===== config.mk =====
export PLATFORM = ihp-sg13g2
export DESIGN_NAME = alu_sequencer
export DESIGN_NICKNAME = d
export VERILOG_FILES = /design/src/rtl/alu_sequencer.sv
export SDC_FILE = /design/constraint.sdc
export NUM_CORES = 1
export LEC_CHECK = 0
export ABC_CLOCK_PERIOD_IN_PS = 1200
export BUFFER_PORTS_ARGS = -buffer_cell sg13g2_buf_2
export CAP_MARGIN = 20
export CORE_MARGIN = 22
export CORE_UTILIZATION = 45
export DETAILED_ROUTE_END_ITERATION = 12
export GPL_TIMING_DRIVEN = 0
export PLACE_DENSITY = 0.68
export RECOVER_POWER = 100
export SKIP_CTS_REPAIR_TIMING = 1
export SLEW_MARGIN = 15
export SYNTH_ARGS = -nofsm -noshare
export SYNTH_HDL_FRONTEND = slang
export SYNTH_SLANG_ARGS = --single-unit

===== constraint.sdc =====
create_clock -name clk -period 1.2 [get_ports clk]
set_input_delay 0.24 -clock clk [delete_from_list [all_inputs] [get_ports clk]]
set_output_delay 0.24 -clock clk [all_outputs]
set_load 0.02 [all_outputs]

===== src/rtl/alu_sequencer.sv =====
// Sequences the combinational 4-bit ALU from a latched 12-bit instruction word,
// holding a 4x4-bit register file and driving the seven-segment display inputs.
module alu_sequencer (
    input  logic        clk,
    input  logic        rstN,
    input  logic [11:0] in,
    input  logic        start,
    input  logic [3:0]  aluOut,
    input  logic        aluOverFlow,
    output logic [3:0]  aluOpCode,
    output logic [3:0]  aluA,
    output logic [3:0]  aluB,
    output logic [3:0]  dispVal,
    output logic        dispOverFlow,
    output logic        busy,
    output logic        done
);

    // state | meaning
    // IDLE  | waiting for a start rising edge
    // FETCH | drive ALU operands from the register file (mode 00)
    // EXEC  | capture result and overflow
    // WRITE | register write-back, display update, done pulse
    typedef enum logic [1:0] {IDLE, FETCH, EXEC, WRITE} state_t;

    localparam logic [1:0] MODE_ALU  = 2'b00;
    localparam logic [1:0] MODE_LDI  = 2'b01;
    localparam logic [1:0] MODE_SHOW = 2'b10;

    state_t      state;
    logic [3:0]  regs [4];
    logic [11:0] instr_reg;
    logic [3:0]  res_reg;
    logic        ovf_reg;
    logic        start_q;
    logic        start_rise;

    logic [1:0]  mode;
    logic [1:0]  rb;
    logic [1:0]  ra;
    logic [1:0]  rd;
    logic [3:0]  opcode;
    logic [3:0]  imm;

    assign mode       = instr_reg[11:10];
    assign rb         = instr_reg[9:8];
    assign ra         = instr_reg[7:6];
    assign rd         = instr_reg[5:4];
    assign opcode     = instr_reg[3:0];
    assign imm        = instr_reg[9:6];
    assign start_rise = start & ~start_q;

    always_ff @(posedge clk or negedge rstN) begin
        if (!rstN) begin
            state        <= IDLE;
            for (int i = 0; i < 4; i++) regs[i] <= 4'd0;
            instr_reg    <= 12'd0;
            res_reg      <= 4'd0;
            ovf_reg      <= 1'b0;
            start_q      <= 1'b0;
            aluOpCode    <= 4'd0;
            aluA         <= 4'd0;
            aluB         <= 4'd0;
            dispVal      <= 4'd0;
            dispOverFlow <= 1'b0;
            busy         <= 1'b0;
            done         <= 1'b0;
        end else begin
            start_q <= start;
            done    <= 1'b0;
            case (state)
                IDLE: begin
                    if (start_rise) begin
                        instr_reg <= in;
                        busy      <= 1'b1;
                        state     <= FETCH;
                    end
                end
                FETCH: begin
                    // Other modes leave the ALU inputs untouched so the ALU does not toggle.
                    if (mode == MODE_ALU) begin
                        aluOpCode <= opcode;
                        aluA      <= regs[ra];
                        aluB      <= regs[rb];
                    end
                    state <= EXEC;
                end
                EXEC: begin
                    case (mode)
                        MODE_ALU:  res_reg <= aluOut;
                        MODE_LDI:  res_reg <= imm;
                        MODE_SHOW: res_reg <= regs[ra];
                        default:   res_reg <= res_reg;
                    endcase
                    ovf_reg <= aluOverFlow;
                    state   <= WRITE;
                end
                WRITE: begin
                    case (mode)
                        MODE_ALU: begin
                            regs[rd]     <= res_reg;
                            dispVal      <= res_reg;
                            dispOverFlow <= ovf_reg;
                        end
                        MODE_LDI: begin
                            regs[rd]     <= res_reg;
                            dispVal      <= res_reg;
                            dispOverFlow <= 1'b0;
                        end
                        MODE_SHOW: dispVal <= res_reg;
                        default: ;
                    endcase
                    done  <= 1'b1;
                    busy  <= 1'b0;
                    state <= IDLE;
                end
                default: state <= IDLE;
            endcase
        end
    end

endmodule


==> impl_metrics.yaml, run 1 <==
timing:
  hold_viol: 0
  skew_ps: 9.94
  rsz0062_at_grt: "false"
  relSlewSlack: 0.888
  max_freq_ghz: 0.903
  min_period_ps: 1110
  fin_hold_ws_ps: 89.4
  slew_viol_final: 0
  period_share: 0.923
  drv_fanout: 0
  setup_viol_count_final: 0
  tightest_slew_ps: 281
power:
  p_switching_w: 0.00169
  comb_power_share: 0.305
  vdd_drop_max_mv: 10.8
  clkPwrFrac: 0.097
  p_per_area_nw_per_um2: 1360
  p_seq_frac: 0.598
  p_int_w: 0.00511
  leakage_nw: 320
  swShare: 0.248
synth:
  ys_seq_elements: 55
  syn_area_um2: 4420
  synthesis.instances: 168
  avgSynthCellArea_um2: 26.3
  ys_types: 21
  yosysSeqAreaShare: 0.609
  syn-num-nets: 188
  yosys_warnings: 1
drt:
  top_layer: "Metal5"
  metal3WireLength_um: 3290
  dr_wl_metal4_um: 175
  remaining_drc_errors: 0
  drtIter0Drc: 114
  routed_wl_um: 7450
  vias: 1471
  metal2_length_um: 3960
  drt_pre_antenna_iters: 4
  vias_per_cell: 6.37
  routedWlPerCell_um: 32.2
  drtAntennaViolNets: 0
setup_path:
  worstPathArrival_ps: 1230
  end_kind: "flip-flop"
  crit_fanout: 8
  worst_setup_path_start_kind: "flip-flop"
  crit_required_ps: 1330
  crit_type: "reg2reg"
floorplan:
  rows: 26
  io_pins: 39
  die_w_um: 143
  nWellTaps: 0
  fp.dieH_um: 143
  initial_core_util: 0.455
  die-area_um2: 20500
  core_um2: 9720
global_routing:
  grt_antenna_before_repair: 0
  grt_pass1_vias: 1589
  grt_pass1_wl_um: 11200
  globalRoute.totalOverflow: 0
  grt_max_degree: 9
  track_usage: 0.0536
finish:
  largest_reg_flops: 16
  post-route-util: 0.513
  layout.cells.non_filler: 231
  antenna_cells: 0
  layout_commonest_cell: "dfrbpq_1"
  layout_common_cells: "54 x dfrbpq_1, 45 x mux2_1, 40 x buf_1"
  nets: 252
  drive_above_1_share: 0.165
  fillCellCount: 548
  area_delta_synth_final_pct: 12.6
flow_run:
  drv_cap: 0
clock_tree:
  cts_tree: "done"
  clock_path_buffers: 2
  cts_inserted_buffers: 9
  clkTransAtPathRegs_ps: 50
  htreeDepth: 3
  root_buffer: "buf_4"
  clkLatencyLatePin_ps: 250
  clock_sink_count: 55
run_status:
  status: "complete, no violations"
placed_design:
  dp.cells: 219
  port-buffer-count: 38
  post-dp-hpwl_um: 5580
  gp_congestion: 0.488
hold_path:
  hp-class: "in2reg"
==> final timing paths <==
| check | start | endpoint | slack [ps] | cells past startpoint |
|---|---|---|---|---|
| max in group asynchronous | rstN | aluOpCode[1] | 270 | 4 |
| max reg2reg | state[0] | aluOpCode[0] | 90 | 5 |
| min | start | start_q | 90 | 1 |
| max | state[0] | aluOpCode[0] | 90 | 5 |
| min in group asynchronous | rstN | instr_reg[9] | 370 | 2 |
| min reg2reg | dispOverFlow | dispOverFlow | 300 | 2 |
==> per-stage QoR <==
step           worst slack, ps  area [um^2]  TNS, ps  total power (W)
4_1_cts                  -48.6         5000     -555          0.00691
3_3_place_gp              1.88         4770        0          0.00620
6_report                  92.8         4980        0          0.00679
3_5_place_dp             -70.1         4860     -678          0.00625
2_1_floorplan              198         4420        0          0.00558
5_1_grt                   10.5         4980        0          0.00714
==> layer usage <==
layer | up-vias | GRT usage
Metal1 | 794 | -
Metal2 | 650 | 0.137
Metal3 | 24 | 0.0840
Metal4 | 3 | 0
Metal5 | - | 0
==> critical path, stage by stage (launching register included) <==
cell and delay (ps):
dfrbpq_2 220, inv_1 60, or4_1 270, buf_2 130, buf_2 150, mux2_1 160
==> cells in the mapped netlist <==
cell | number | area (um^2)
a21oi_1 | 5 | 45.4
a221oi_1 | 8 | 116
and2_1 | 2 | 18.1
buf_1 | 7 | 50.8
buf_2 | 3 | 27.2
buf_8 | 1 | 23.6
dfrbpq_1 | 55 | 2690
inv_1 | 5 | 27.2
mux2_1 | 45 | 816
mux4_1 | 8 | 305
nand2_1 | 6 | 43.5
nand2b_1 | 3 | 27.2
nand3b_1 | 2 | 25.4
nor2_1 | 1 | 7.26
nor2b_1 | 1 | 9.07
nor3_1 | 4 | 36.3
nor3_2 | 4 | 65.3
o21ai_1 | 2 | 18.1
or2_1 | 4 | 36.3
or4_1 | 1 | 14.5
xor2_1 | 1 | 14.5
==> layout make-up <==
type	instances	area, um^2	area share
inverters	5	27.2	0.00546
flip-flops and latches	55	2700	0.541
clock buffers	9	131	0.0262
clock inverters	1	5.44	0.00109
repair buffers	53	421	0.0845
plain buffers	11	102	0.0204
multi-input cells	97	1600	0.321
==> power groups by stage <==
stage / combinational [W] / clock (W) / sequential, W
floorplan: 0.00141 / 0 / 0.00416
global placement: 0.00209 / 0 / 0.00410
detailed placement: 0.00214 / 0 / 0.00411
CTS: 0.00215 / 0.000676 / 0.00408
global route: 0.00225 / 0.000738 / 0.00416
finish: 0.00207 / 0.000662 / 0.00406
==> cell families after synthesis <==
logic type / after synthesis / synth area share
and+or+nand+nor: 28 / 0.0640
AOI/OAI and AO/OA: 15 / 0.0406
DFF: 55 / 0.609
xor gates and xnor gates: 1 / 0.00328
muxes: 53 / 0.254
buffers and inverters: 16 / 0.0291
(Power assumes the default switching activity.)
==> inputs of run 2 (changes only) <==
==> constraint.sdc (replaced) <==
create_clock -name clk -period 1.2 [get_ports clk]
set_input_delay 0.06 -clock clk [delete_from_list [all_inputs] [get_ports clk]]
set_output_delay 0.06 -clock clk [all_outputs]
set_load 0.02 [all_outputs]
==> impl_metrics.yaml, run 2 (same netlist as run 1, synthesis figures left out) <==
floorplan:
  initial_core_util: 0.455
  die-area_um2: 20500
  die_w_um: 143
  nWellTaps: 0
  io_pins: 39
  core_um2: 9720
  rows: 26
  fp.dieH_um: 143
drt:
  dr_wl_metal4_um: 125
  metal3WireLength_um: 3340
  drt_pre_antenna_iters: 5
  drtIter0Drc: 90
  routed_wl_um: 7560
  routedWlPerCell_um: 31.0
  vias_per_cell: 6.21
  metal2_length_um: 4100
  vias: 1515
  remaining_drc_errors: 0
  drtAntennaViolNets: 0
clock_tree:
  cts_tree: "done"
  root_buffer: "buf_4"
  cts_inserted_buffers: 9
  clkTransAtPathRegs_ps: 50
  clkLatencyLatePin_ps: 240
  htreeDepth: 3
  clock_path_buffers: 2
  clock_sink_count: 55
timing:
  drv_fanout: 0
  hold_viol: 0
  min_period_ps: 1110
  setup_viol_count_final: 0
  period_share: 0.924
  tightest_slew_ps: 278
  fin_hold_ws_ps: 18.1
  skew_ps: 8.83
  max_freq_ghz: 0.902
  relSlewSlack: 0.889
  rsz0062_at_grt: "false"
  slew_viol_final: 0
global_routing:
  globalRoute.totalOverflow: 0
  grt_pass1_vias: 1589
  grt_antenna_before_repair: 0
  grt_pass1_wl_um: 11200
  grt_max_degree: 9
  track_usage: 0.0536
setup_path:
  crit_required_ps: 1330
  crit_type: "reg2reg"
  crit_buf_inv: 3
  end_kind: "flip-flop"
  rrSetupSlack_ps: 90
  worst_path_most_repeated_cell: "buf_2"
  r2r-end: "aluOpCode[0]"
  slowest_delay_ps: 270
  crit_fanout: 8
  worstPathArrival_ps: 1230
  worst_setup_path_start_kind: "flip-flop"
  crit_family: "buffers and inverters"
  reg2regPathDepth: 5
  crit_slowest_cell: "or4_1"
  r2r-start: "state[0]"
  crit_chain: "inv_1 > or4_1 > buf_2 > buf_2 > mux2_1"
power:
  vdd_drop_max_mv: 9.56
  leakage_nw: 313
  power.total_w: 0.00683
  p_per_area_nw_per_um2: 1310
finish:
  largest_reg_flops: 16
  antenna_cells: 0
  area_delta_synth_final_pct: 17.4
  design_area_um2: 5190
  layout_commonest_cell: "dfrbpq_1"
  nets: 265
  layout_common_cells: "54 x dfrbpq_1, 45 x mux2_1, 40 x buf_1"
  drive_above_1_share: 0.156
placed_design:
  post-dp-hpwl_um: 5580
  port-buffer-count: 38
  placed_cell_area_um2: 4860
  gp_congestion: 0.488
run_status:
  status: "complete, no violations"
hold_path:
  whs_path_depth: 2
  hp-start: "in[3]"
  hold_end: "instr_reg[3]"
  hp-class: "in2reg"
flow_run:
  drv_cap: 0
## run 2: cell types whose count changed in the layout (fill, tap and decap cells not counted)
cell           previous run  this run
dlygate4sd3_1             0        13
## run 2: metal layers
layer	GRT usage	vias up	part of all wire
Metal3	0.0840	27	0.44
Metal2	0.137	668	0.54
Metal1	-	820	-
Metal5	0	-	0
Metal4	0	0	0.017
## run 2: worst max path at each step
stage	startpoint	to	slack (ps)	depth (start not counted)
after global routing	state[0]	aluB[1]	10	5
final	state[0]	aluOpCode[0]	90	5
after CTS	state[0]	aluA[2]	-50	5
after floorplan	instr_reg[11]	regs[0]	200	4
after detailed placement	state[0]	aluOpCode[0]	-30	5
after global placement	state[0]	regs[4]	2	3
## run 2: where the power goes
group,switching [W],internal [W]
Clock,0.000382,0.000279
Sequential,0.000377,0.00369
Combinational,0.000939,0.00116
Total,0.00170,0.00513
## run 2: final cells by class
class	instances	area, um^2
buffer	11	102
clock buffer	9	131
clock inverter	1	5.44
fill	530	4530
inverter	5	27.2
multi-input combinational	97	1600
sequential	55	2700
timing repair buffer	66	633
## run 2: through the flow
step / util / worst slack [ps] / std cells / TNS [ps]
after detailed placement: 0.500 / -28.4 / 219 / -221
after floorplan: - / 198 / 168 / 0
after global placement: 0.490 / 1.88 / 206 / 0
after global routing: 0.534 / 10.5 / 244 / 0
final: 0.534 / 91.5 / 244 / 0
after CTS: 0.514 / -48.6 / 229 / -555
## run 2: worst reg2reg max path: cells and delay by family, from the launching register on
kind	cells	stage delay [ps]
buffers and inverters	3	340
and+or+nand+nor	1	270
DFF	1	220
muxes	1	160
